$ cat config.mk
export PLATFORM = ihp-sg13g2
export DESIGN_NAME = usb_fe_ctrl
export DESIGN_NICKNAME = d
export VERILOG_FILES = /design/src/rtl/usb_fe_ctrl.sv
export SDC_FILE = /design/constraint.sdc
export NUM_CORES = 1
export LEC_CHECK = 0
export BUFFER_PORTS_ARGS = -buffer_cell sg13g2_buf_2
export CAP_MARGIN = 0
export CORE_ASPECT_RATIO = 1.25
export CORE_MARGIN = 18
export CORE_UTILIZATION = 45
export CTS_CLUSTER_SIZE = 7
export DETAILED_ROUTE_END_ITERATION = 12
export HOLD_SLACK_MARGIN = 0.05
export PLACE_DENSITY_LB_ADDON = 0.2
export SKIP_CTS_REPAIR_TIMING = 1
export SLEW_MARGIN = 20
export SYNTH_ARGS = -nofsm -noshare
export SYNTH_HDL_FRONTEND = slang
export SYNTH_SLANG_ARGS = --single-unit
$ cat constraint.sdc
create_clock -name clk -period 2.5 [get_ports clk]
set_clock_uncertainty 0.2 [all_clocks]
set_input_delay 0.5 -clock clk [delete_from_list [all_inputs] [get_ports clk]]
set_output_delay 0.5 -clock clk [all_outputs]
set_load 0.02 [all_outputs]
$ cat src/rtl/usb_fe_ctrl.sv
// USB full-speed frontend controller: rx synchroniser and glitch filter, line-state decode, attach sequencing,
// bus reset / suspend / resume detection and registered tx drive. Define USB_FE_SE1_DET_EN to build SE1 error detection.
module usb_fe_ctrl #(
    parameter int SYNC_STAGES    = 2,
    parameter int FILTER_LEN     = 3,
    parameter int RESET_CYCLES   = 120,
    parameter int SUSPEND_CYCLES = 144000,
    parameter int ATTACH_CYCLES  = 480
) (
    input  logic       clk,
    input  logic       rst,
    input  logic       fe_dp_rx,
    input  logic       fe_dn_rx,
    output logic       fe_dp_tx,
    output logic       fe_dn_tx,
    output logic       fe_tx_oen,
    output logic       fe_pu,
    input  logic       connect,
    input  logic       tx_valid,
    input  logic       tx_dp,
    input  logic       tx_dn,
    output logic [1:0] line_state,
    output logic       attached,
    output logic       bus_reset,
    output logic       suspend,
    output logic       resume,
    output logic       se1_err
);

    localparam int MAX_RS    = (RESET_CYCLES > SUSPEND_CYCLES) ? RESET_CYCLES : SUSPEND_CYCLES;
    localparam int MAX_CYC   = (MAX_RS > ATTACH_CYCLES) ? MAX_RS : ATTACH_CYCLES;
    localparam int CNT_W     = $clog2(MAX_CYC + 1);

    localparam logic [CNT_W-1:0] RESET_MAX   = CNT_W'(RESET_CYCLES);
    localparam logic [CNT_W-1:0] SUSPEND_MAX = CNT_W'(SUSPEND_CYCLES);
    localparam logic [CNT_W-1:0] ATTACH_LAST = CNT_W'(ATTACH_CYCLES - 1);

    localparam logic [1:0] ST_DETACHED    = 2'd0;
    localparam logic [1:0] ST_ATTACH_WAIT = 2'd1;
    localparam logic [1:0] ST_ATTACHED    = 2'd2;

    localparam logic [1:0] LS_SE0 = 2'b00;
    localparam logic [1:0] LS_J   = 2'b01;
    localparam logic [1:0] LS_K   = 2'b10;

    // Line codes are {dn, dp}, so J (dp=1) is 01 and K (dn=1) is 10.
    logic [SYNC_STAGES-1:0][1:0] sync_q, sync_d;
    logic [FILTER_LEN-1:0][1:0]  filt_q, filt_d;
    logic [1:0]                  line_state_q, line_state_d;
    logic                        filt_stable;

    logic [1:0]       state_q, state_d;
    logic [CNT_W-1:0] att_cnt_q, att_cnt_d;
    logic [CNT_W-1:0] se0_cnt_q, se0_cnt_d;
    logic [CNT_W-1:0] j_cnt_q, j_cnt_d;
    logic             bus_reset_q, bus_reset_d;
    logic             suspend_q, suspend_d;
    logic             resume_q, resume_d;
    logic             fe_tx_oen_q, fe_tx_oen_d;
    logic             fe_dp_tx_q, fe_dn_tx_q;
    logic             is_attached;

    assign is_attached = (state_q == ST_ATTACHED);

    // NOTE: every always_comb output gets a default first so no path leaves it unassigned (no latches).
    always_comb begin
        sync_d = {sync_q[SYNC_STAGES-2:0], fe_dn_rx, fe_dp_rx};

        filt_stable = 1'b1;
        for (int i = 1; i < FILTER_LEN; i++) begin
            if (filt_q[i] != filt_q[0]) filt_stable = 1'b0;
        end

        // Own transmissions are not received: filter and line state freeze while driving.
        filt_d       = filt_q;
        line_state_d = line_state_q;
        if (!fe_tx_oen_q) begin
            filt_d[0] = sync_q[SYNC_STAGES-1];
            for (int i = 1; i < FILTER_LEN; i++) filt_d[i] = filt_q[i-1];
            if (filt_stable && (filt_q[0] != line_state_q)) line_state_d = filt_q[0];
        end
    end

    always_comb begin
        state_d     = state_q;
        att_cnt_d   = att_cnt_q;
        se0_cnt_d   = '0;
        j_cnt_d     = '0;
        bus_reset_d = 1'b0;
        suspend_d   = 1'b0;
        resume_d    = 1'b0;
        fe_tx_oen_d = tx_valid & is_attached;

        if (!connect) begin
            state_d   = ST_DETACHED;
            att_cnt_d = '0;
        end else begin
            case (state_q)
                ST_DETACHED: begin
                    state_d   = ST_ATTACH_WAIT;
                    att_cnt_d = '0;
                end
                ST_ATTACH_WAIT: begin
                    if (att_cnt_q == ATTACH_LAST) state_d = ST_ATTACHED;
                    else att_cnt_d = att_cnt_q + 1'b1;
                end
                ST_ATTACHED: begin
                    if (fe_tx_oen_q) begin
                        bus_reset_d = bus_reset_q;
                        suspend_d   = suspend_q;
                    end else begin
                        if (line_state_q == LS_SE0)
                            se0_cnt_d = (se0_cnt_q == RESET_MAX) ? se0_cnt_q : se0_cnt_q + 1'b1;
                        if (line_state_q == LS_J)
                            j_cnt_d = (j_cnt_q == SUSPEND_MAX) ? j_cnt_q : j_cnt_q + 1'b1;
                        bus_reset_d = (line_state_q == LS_SE0) && (bus_reset_q || (se0_cnt_d == RESET_MAX));
                        suspend_d   = (line_state_q == LS_J) && (suspend_q || (j_cnt_d == SUSPEND_MAX));
                        resume_d    = suspend_q && (line_state_q == LS_K);
                        // A bus reset ends suspend silently.
                        if (bus_reset_d && !bus_reset_q) begin
                            suspend_d = 1'b0;
                            resume_d  = 1'b0;
                        end
                    end
                end
                default: state_d = ST_DETACHED;
            endcase
        end
    end

    // NOTE: sequential state uses non-blocking assignments only, so all flops update together at the edge.
    always_ff @(posedge clk or posedge rst) begin
        if (rst) begin
            sync_q       <= '0;
            filt_q       <= '0;
            line_state_q <= LS_SE0;
            state_q      <= ST_DETACHED;
            att_cnt_q    <= '0;
            se0_cnt_q    <= '0;
            j_cnt_q      <= '0;
            bus_reset_q  <= 1'b0;
            suspend_q    <= 1'b0;
            resume_q     <= 1'b0;
            fe_tx_oen_q  <= 1'b0;
            fe_dp_tx_q   <= 1'b0;
            fe_dn_tx_q   <= 1'b0;
        end else begin
            sync_q       <= sync_d;
            filt_q       <= filt_d;
            line_state_q <= line_state_d;
            state_q      <= state_d;
            att_cnt_q    <= att_cnt_d;
            se0_cnt_q    <= se0_cnt_d;
            j_cnt_q      <= j_cnt_d;
            bus_reset_q  <= bus_reset_d;
            suspend_q    <= suspend_d;
            resume_q     <= resume_d;
            fe_tx_oen_q  <= fe_tx_oen_d;
            fe_dp_tx_q   <= tx_dp;
            fe_dn_tx_q   <= tx_dn;
        end
    end

`ifdef USB_FE_SE1_DET_EN
    localparam logic [1:0] LS_SE1 = 2'b11;
    logic se1_err_q, se1_err_d;

    // Pulse on the clock line_state enters SE1, so it coincides with the new state.
    always_comb se1_err_d = is_attached && (line_state_d == LS_SE1) && (line_state_q != LS_SE1);

    always_ff @(posedge clk or posedge rst) begin
        if (rst) se1_err_q <= 1'b0;
        else     se1_err_q <= se1_err_d;
    end

    assign se1_err = se1_err_q;
`else
    assign se1_err = 1'b0;
`endif

    assign fe_dp_tx   = fe_dp_tx_q;
    assign fe_dn_tx   = fe_dn_tx_q;
    assign fe_tx_oen  = fe_tx_oen_q;
    assign fe_pu      = is_attached;
    assign attached   = is_attached;
    assign line_state = line_state_q;
    assign bus_reset  = bus_reset_q;
    assign suspend    = suspend_q;
    assign resume     = resume_q;

endmodule

==> results of run 1 <==
[metal layers]
layer / up-vias / GRT usage, % / share of wire [%]
Metal1: 1487 / - / -
Metal2: 1242 / 16.3 / 60
Metal3: 25 / 8.32 / 39
Metal4: 0 / 0 / 1.1
Metal5: - / 0 / 0
[cells in the final DEF, fill, tap and decap left out, types with 2 or more instances in the layout]
cell           instances
dfrbpq_1              74
nor2_1                65
xnor2_1               32
nand2_1               27
inv_1                 25
nor3_1                24
buf_1                 22
xor2_1                17
buf_2                 17
nand4_1               16
nor4_1                16
buf_8                 16
o21ai_1               15
nand3_1               14
a21oi_1               11
mux2_1                 7
and4_1                 6
dlygate4sd3_1          6
nor2b_1                5
nand2b_1               4
or2_1                  4
nor4_2                 3
and2_1                 3
nand3b_1               3
and3_1                 3
or4_1                  2
[flip-flops by register name, summed over array words and instances, names as in the netlist]
name	cells
j_cnt_q	18
line_state	2
se0_cnt_q	18
state_q	2
sync_q	2
fe_dp_tx	1
fe_tx_oen	1
suspend	1
resume	1
sync_d	2
filt_q	6
bus_reset	1
att_cnt_q	18
fe_dn_tx	1
[worst max-delay path by stage]
stage	end	slack, ps	cells past startpoint	start
after floorplan	att_cnt_q[0]	300	1	rst
after global placement	j_cnt_q[15]	620	7	connect
after detailed placement	j_cnt_q[3]	580	7	connect
after CTS	suspend	710	6	j_cnt_q[0]
after global routing	suspend	550	6	j_cnt_q[0]
final	suspend	700	6	j_cnt_q[0]
[layout make-up]
cell class | instances | area [sq um]
Fill cell | 803 | 6970
Sequential cell | 74 | 3630
Multi-Input combinational cell | 280 | 2880
Timing Repair Buffer | 45 | 412
Clock buffer | 17 | 392
Inverter | 19 | 103
Clock inverter | 6 | 32.7
Tie cell | 1 | 7.26
[stage by stage]
step                total power, mW  utilization [%]  setup WS (ps)  instances  hold WS, ps
floorplan                      1.70                -            304        387        -16.4
global placement               1.72             48.0            618        413        -14.9
detailed placement             1.72             48.0            579        413        -12.3
CTS                            2.53             51.0            706        436        -2.10
global route                   2.60             51.7            545        442          114
finish                         2.52             51.7            697        442         94.5
[cells by family (layout without fill, tap and decap cells)]
family / after synthesis / after routing
flops: 74 / 74
buf+inv: 32 / 87
other cells: 1 / 1
compound gates: 28 / 28
mux: 7 / 7
xor+xnor: 49 / 49
simple gates: 196 / 196
[power by group]
part           internal, mW  switching, mW
clock                 0.489          0.315
combinational        0.0333         0.0551
sequential             1.61         0.0115
[worst reg2reg max path: cells and delay by family (launching register included)]
family          cells  stage delay (ps)
simple gates        3              920
flops               1              250
compound gates      2              130
mux                 1              190
==> run summary, run 1 <==
outcome: finished with violations
failing checks: fanout limit
RSZ-0062 raised after global routing: no
slowest CP cell: nand4_1
final setup vio count: 0
vias in the first global route: 2778
top cells by area, synth: dfrbpq_1 54%, nor2_1 7.0%, xnor2_1 6.9%
Post-synth top cells: 74 x dfrbpq_1, 65 x nor2_1, 32 x xnor2_1
Peak Freq: 0.555 GHz
Worst Path Buf+Inv: 0
CP cell instances: nand4_1 > nor4_2 > nand4_1 > mux2_1 > o21ai_1 > o21ai_1
WL/cell: 22.7 um
CTS root buf: buf_4
I/O pins: 19
worst reg-to-reg path cell count: 6
detailed-route via count: 2754
Worst-Skew Late Latency: 330 ps
Hold Crit Class: reg2reg
global-route usage over all layers: 5.86%
top-area cell type share of the netlist area: 54.0%
CP Max Fanout: 7
slew at the pin closest to its max-slew limit: 411 ps
crit path DAT: 1810 ps
Crit path max-delay family: simple AND/OR/NAND/NOR gates
Setup crit start kind: register
WL final: 10.0 mm
Hold Crit Depth: 2
largest net degree at the start of global routing: 17
Yosys reg bits: 74
CTS tree: done
global-route wire length before repair: 16.8 mm
post-DP HPWL: 7.25 mm
Layout Area Growth over Synthesis: 11.0%
capture point of the worst reg-to-reg path: suspend
final instance area: 0.00745 sq mm
Seq/Total Area, Yosys: 54.0%
power per cell area: 338 mW/mm^2
Metal2 WL: 6.04 mm
maximum clock insertion buffer count: 2
Final Hold Fails: 0
Hold Crit Start: bus_reset
Slew Viols, Final: 0
ANT nets after route: 0
core area: 0.0144 sq mm
crit end category: register
maxcap violations: 0
initial antenna violation count: 0
slew margin rel.: 83.6%
DR pass1 iterations: 4
Syn Nets: 395
Overflow after GRT: 0
count leader, synth: dfrbpq_1
min Tclk post-route: 1800 ps
CTS Buf Count: 17
Synth Area per Inst: 17.3 sq um
largest family of logic cells by synthesized area: simple AND/OR/NAND/NOR gates
Compound-Gate Fraction of Synth Area: 3.92%
GP Congestion: 0.478
Cell Area, Synth: 0.00671 sq mm
share of cells above drive strength 1: 8.60%
max-fanout violation count: 1
dpl cell area: 0.00693 sq mm
crit path kind: reg2reg
Rows: 35
multiplexer share of the synthesized area: 1.89%
wire length on Metal3: 3.90 mm
vias per cell: 6.23
Largest stage delay, worst path: 330 ps
DR WL Metal4: 113 um
Worst-path clk slew: 30 ps
R2R setup slack: 700 ps
Synth cell types: 28
XOR/XNOR share of the synthesized area: 10.6%
DRC Markers: 0
cell taking the most area after synthesis: dfrbpq_1
CP required: 2500 ps
initial core utilization: 46.5%
Cells after Synth: 387
reg2reg start: j_cnt_q[0]
Die W: 145 um
Tcrit/Tclk final: 72.1%
Chip Height: 173 um
setup TNS: 0 ps
die area: 0.0250 sq mm
Most used DFF post-synth: dfrbpq_1
PortBufs: 17
1st-iter DRT viols: 117
Sink Count: 74
H-tree depth: 4
tap cells: 0
Yosys warning count: 1
leakage: 469 nW
# diodes: 0
simple logic cell fraction of the synthesized area: 26.5%
worst hold endpoint: bus_reset
Nets: 446
peak supply drop: 8740 uV
No activity file was read; power rests on OpenSTA's default activity.
==> run 2, diff against run 1 <==
Clock period 2.5 ns to 1.5 ns, I/O delays scaled along.
==> run 2 against run 1 <==
The flow finishes with violations (fanout limit, setup timing). Count of clock-buffer cells in the layout grew 8. Die area is the same. Critical path depth grew 2. Register-to-register slack lost 700 ps. Total power grew 71%. Via count grew 8.8%. Non-clock buffer count grew 63. Setup slack lost 700 ps. Wire length grew 7.5%. Clock power grew 75%. Cell count grew 16%. Critical endpoint is now att_cnt_q[11]. Highest routed layer unchanged.
==> run summary, run 2 (same netlist as run 1, synthesis figures left out) <==
CTS tree: done
largest net degree at the start of global routing: 17 (unchanged)
Hold Crit Depth: 3 (+1)
outcome: finished with violations
setup TNS: -2.29 ps (-2.29 ps)
share of cells above drive strength 1: 14.6% (+6.0 points)
die area: 0.0250 sq mm (unchanged)
top flop regs: att_cnt_q x18, j_cnt_q x18, se0_cnt_q x18
CTS Buf Count: 17 (unchanged)
1st-iter DRT viols: 184 (+57%)
Rows: 35 (unchanged)
Hold Crit Start: connect
tap cells: 0 (unchanged)
DR pass1 iterations: 4 (unchanged)
core area: 0.0144 sq mm (unchanged)
Final Hold Fails: 0 (unchanged)
peak supply drop: 4030 uV (-54%)
Tcrit/Tclk final: 100% (+28 points)
final setup vio count: 1 (+1)
Metal2 Usage GRT: 17.1% (+0.82 points)
worst hold margin: 87.5 ps (-6.94 ps)
failing checks: fanout limit, setup timing
Setup crit start kind: register
slowest CP cell: nor4_1
Worst Path Buf+Inv: 2 (+2)
# diodes: 0 (unchanged)
Slew Viols, Final: 0 (unchanged)
Finished Layout Cells: 513 (+16%)
min Tclk post-route: 1500 ps (-301 ps)
detailed-route via count: 2995 (+8.8%)
fill cell count: 799 (-0.50%)
CTS root buf: buf_4
vias per cell: 5.84 (-6.3%)
PnR worst setup slack: -2.29 ps (-699 ps)
grt Metal4 use: 0% (unchanged)
R2R setup slack: -2 ps (-700 ps)
PortBufs: 17 (unchanged)
Die W: 145 um (unchanged)
worst hold endpoint: att_cnt_q[11]
Worst-Skew Late Latency: 330 ps (about the same)
Overflow after GRT: 0 (unchanged)
H-tree depth: 4 (unchanged)
commonest non-fill, non-tap cell in the layout: buf_1
GR peak layer: Metal2
register area: 0.00364 sq mm (+0.45%)
GP Congestion: 0.479 (+0.19%)
Peak Freq: 0.666 GHz (+20%)
Tot Pwr: 4.29 mW (+71%)
Chip Height: 173 um (unchanged)
Sink Count: 74 (unchanged)
most frequent CP cell: nor4_1
slew margin rel.: 85.9% (+2.3 points)
initial antenna violation count: 0 (unchanged)
initial core utilization: 46.5% (unchanged)
crit path kind: reg2reg
DRC Markers: 0 (unchanged)
CP required: 1510 ps (-990 ps)
reg2reg start: att_cnt_q[17]
Hold Crit Class: in2reg
WL final: 10.8 mm (+7.5%)
footprint of the multi-input gates: 0.00293 sq mm (+1.8%)
Largest stage delay, worst path: 200 ps (-130 ps)
final instance area: 0.00815 sq mm (+9.5%)
global-route wire length before repair: 17.6 mm (+4.5%)
I/O pins: 19 (unchanged)
commonest non-fill, non-tap cells in the layout: 70 x buf_1, 65 x dfrbpq_1, 63 x nor2_1
leakage: 430 nW (-8.3%)
slew at the pin closest to its max-slew limit: 354 ps (-56.7 ps)
maximum clock insertion buffer count: 2 (unchanged)
capture point of the worst reg-to-reg path: att_cnt_q[11]
Worst-path clk slew: 40 ps (about the same)
global-route usage over all layers: 6.15% (+0.29 points)
Layout Area Growth over Synthesis: 21.5%
vias in the first global route: 3019 (+8.7%)
Finished Core Util: 56.6% (+4.9 points)
CP cell instances: nor4_1 > nand4_1 > buf_2 > nor4_2 > buf_4 > nor4_1 > xnor2_1 > nor2_1
grt Metal3 use: 8.71% (+0.39 points)
Nets: 509 (+14%)
crit end category: register
Placement Setup Slack: 7.35 ps (-571 ps)
crit path DAT: 1510 ps (-300 ps)
maxcap violations: 0 (unchanged)
WL/cell: 21.1 um (-7.4%)
ANT nets after route: 0 (unchanged)
power per cell area: 526 mW/mm^2 (+56%)
placed cells: 454 (+9.9%)
Crit path max-delay family: simple AND/OR/NAND/NOR gates
max-fanout violation count: 1 (unchanged)
RSZ-0062 raised after global routing: yes
post-DP HPWL: 7.71 mm (+6.4%)
CP Max Fanout: 8 (+1)
worst reg-to-reg path cell count: 8 (+2)
dpl cell area: 0.00730 sq mm (+5.4%)
==> run 2: changes by cell type in the layout (fill, tap and decap cells not counted), sizes merged <==
cell | before | now
buf | 56 | 124
dlygate4sd3 | 6 | 9
==> run 2: routing by layer <==
metal,up-vias,routed length (um)
Metal5,-,0
Metal4,0,210
Metal2,1317,6390
Metal3,52,4200
Metal1,1626,-
==> run 2: area by class of cell <==
class | instances | area share [%]
timing repair buffer | 108 | 12.1
inverter | 19 | 1.29
clock buffer | 25 | 5.52
multi-input combinational | 280 | 35.9
tie | 1 | 0.0890
sequential | 74 | 44.7
clock inverter | 6 | 0.401
==> run 2: worst max-delay path by stage <==
stage / start / end / slack (ps) / cells past startpoint
2_1_floorplan: j_cnt_q[0] / suspend / -2 / 6
3_3_place_gp: connect / se0_cnt_q[4] / 20 / 7
3_5_place_dp: connect / att_cnt_q[8] / 7 / 8
4_1_cts: att_cnt_q[9] / att_cnt_q[17] / 20 / 6
5_1_grt: att_cnt_q[2] / att_cnt_q[11] / -80 / 7
6_report: att_cnt_q[17] / att_cnt_q[11] / -2 / 8
==> run 2: worst reg2reg max path: cells and delay by family (launching register included) <==
kind / cells / stage delay [ps]
AND/OR/NAND/NOR: 5 / 600
XOR/XNOR: 1 / 110
flip-flops: 1 / 190
buffers and inverters: 2 / 280
==> run 2: power by group <==
group | switching [mW] | internal, mW
Combinational | 0.0915 | 0.0748
Sequential | 0.0231 | 2.69
Clock | 0.539 | 0.874
Total | 0.653 | 3.64
==> run 3, diff against run 2 <==
Settings changed: CORE_MARGIN 18 to not set, MAX_ROUTING_LAYER set to Metal4, SKIP_LAST_GASP set to 1.
==> run 3 against run 2 <==
The flow finishes with violations (fanout limit). Cell count decreased by 0.97%. Final area decreased by 0.47%. Flip-flop and latch count unchanged. Wire length decreased by 0.49%. Utilization about the same. Sequential share of layout area increased by 0.19 points. Combinational power decreased by 4%. Register-to-register slack about the same. Maximum frequency increased by 0.59%. Sequential power about the same.
==> run summary, run 3 (same netlist as run 1, synthesis figures left out) <==
WL/cell: 21.2 um (+0.49%)
Clock power frac: 33.5% (+0.6 points)
DR pass1 iterations: 4 (unchanged)
largest net degree at the start of global routing: 17 (unchanged)
power per cell area: 531 mW/mm^2 (+0.84%)
Nets: 503 (-1.2%)
Rows: 35 (unchanged)
maxcap violations: 0 (unchanged)
global-route usage over all layers: 8.55% (+2.4 points)
share of cells above drive strength 1: 14.6% (-0.053 points)
PortBufs: 17 (unchanged)
leakage: 431 nW (+0.17%)
Slew Viols, Final: 0 (unchanged)
initial core utilization: 46.7% (+0.21 points)
Finished Layout Cells: 508 (-0.97%)
vias in the first global route: 2858 (-5.3%)
fill cell count: 770 (-3.6%)
RSZ-0062 raised after global routing: yes
slew at the pin closest to its max-slew limit: 360 ps (+5.73 ps)
Tcrit/Tclk final: 99.6% (-0.59 points)
die area: 0.0247 sq mm (-1.3%)
worst hold margin: 86.8 ps (-0.753 ps)
CTS tree: done
Die W: 144 um (-0.69%)
Chip Height: 172 um (-0.58%)
CTS Buf Count: 17 (unchanged)
Seq pwr share: 62.8% (-0.4 points)
Peak Freq: 0.670 GHz (+0.59%)
vias per cell: 5.83 (-0.13%)
peak supply drop: 5840 uV (+45%)
post-DP HPWL: 7.62 mm (-1.2%)
final setup vio count: 0 (-1)
ANT nets after route: 0 (unchanged)
DRC Markers: 0 (unchanged)
tap cells: 0 (unchanged)
H-tree depth: 4 (unchanged)
Layout Area Growth over Synthesis: 21.0%
detailed-route via count: 2962 (-1.1%)
slew margin rel.: 85.6% (-0.23 points)
R2R setup slack: 7 ps (about the same)
failing checks: fanout limit
Setup crit start kind: register
Hold Crit Class: in2reg
initial antenna violation count: 0 (unchanged)
Switch Pwr: 0.669 mW (+2.3%)
crit end category: register
Combinational Power Share: 3.7% (-0.2 points)
I/O pins: 19 (unchanged)
cell-internal power: 3.64 mW (about the same)
maximum clock insertion buffer count: 2 (unchanged)
Tot Pwr: 4.31 mW (+0.37%)
max-fanout violation count: 1 (unchanged)
# diodes: 0 (unchanged)
outcome: finished with violations
core area: 0.0144 sq mm (-0.44%)
Placement Setup Slack: 44.9 ps (+37.6 ps)
crit path DAT: 1510 ps (about the same)
GP Congestion: 0.614 (+28%)
placed cells: 447 (-1.5%)
Final Hold Fails: 0 (unchanged)
Sink Count: 74 (unchanged)
CP required: 1510 ps (about the same)
Worst-path clk slew: 30 ps (about the same)
min Tclk post-route: 1490 ps (-8.80 ps)
1st-iter DRT viols: 147 (-20%)
WL final: 10.7 mm (-0.49%)
Worst-Skew Late Latency: 340 ps (about the same)
CP Max Fanout: 3 (-5)
Switching Share: 15.5% (+0.30 points)
top flop regs: att_cnt_q x18, j_cnt_q x18, se0_cnt_q x18
Overflow after GRT: 0 (unchanged)
crit path kind: reg2reg
CTS root buf: buf_4
commonest non-fill, non-tap cells in the layout: 69 x buf_1, 66 x dfrbpq_1, 63 x nor2_1
global-route wire length before repair: 17.3 mm (-1.6%)
PnR worst setup slack: 6.51 ps (+8.80 ps)
commonest non-fill, non-tap cell in the layout: buf_1
==> run 3: cell type report <==
| type | instances | area (sq um) | share of cell area, % |
|---|---|---|---|
| flip-flops and latches | 74 | 3640 | 44.9 |
| multi-input cells | 280 | 2940 | 36.2 |
| repair buffers | 102 | 931 | 11.5 |
| clock buffers | 26 | 457 | 5.64 |
| inverters | 19 | 105 | 1.30 |
| clock inverters | 6 | 32.7 | 0.403 |
| tie cells | 1 | 7.26 | 0.0894 |
==> run 3: through the flow <==
stage	cell area, sq um	utilization [%]	setup TNS [ps]
3_3_place_gp	7210	50.3	0
3_5_place_dp	7210	50.3	0
6_report	8110	56.5	0
5_1_grt	8110	56.5	-488
2_1_floorplan	6720	-	-1.92
4_1_cts	7700	53.7	-115
==> run 3: final timing paths <==
path,startpoint,end,cells past startpoint
min,connect,att_cnt_q[16],3
max,j_cnt_q[0],j_cnt_q[17],7
min in group asynchronous,rst,j_cnt_q[2],3
max in group asynchronous,rst,se0_cnt_q[17],5
min reg2reg,bus_reset,bus_reset,2
max reg2reg,j_cnt_q[0],j_cnt_q[17],7
==> run 3: power by group through the flow <==
stage	combinational [mW]	sequential [mW]	clock, mW
after floorplan	0.0893	2.73	0
after CTS	0.148	2.71	1.47
after global placement	0.145	2.73	0
final	0.159	2.71	1.44
after detailed placement	0.147	2.73	0
after global routing	0.180	2.71	1.56
==> run 3: worst max-delay path, cell delays in order (launching register included) <==
cell,delay (ps)
dfrbpq_2,180
nand4_1,190
buf_2,140
nor4_2,170
nand4_1,190
buf_2,130
o21ai_1,100
a21oi_1,70
==> run 3: per-layer routing <==
| metal | routed length (um) | global-route usage, % |
|---|---|---|
| Metal5 | 0 | - |
| Metal4 | 293 | 0 |
| Metal3 | 4200 | 8.34 |
| Metal2 | 6250 | 17.4 |
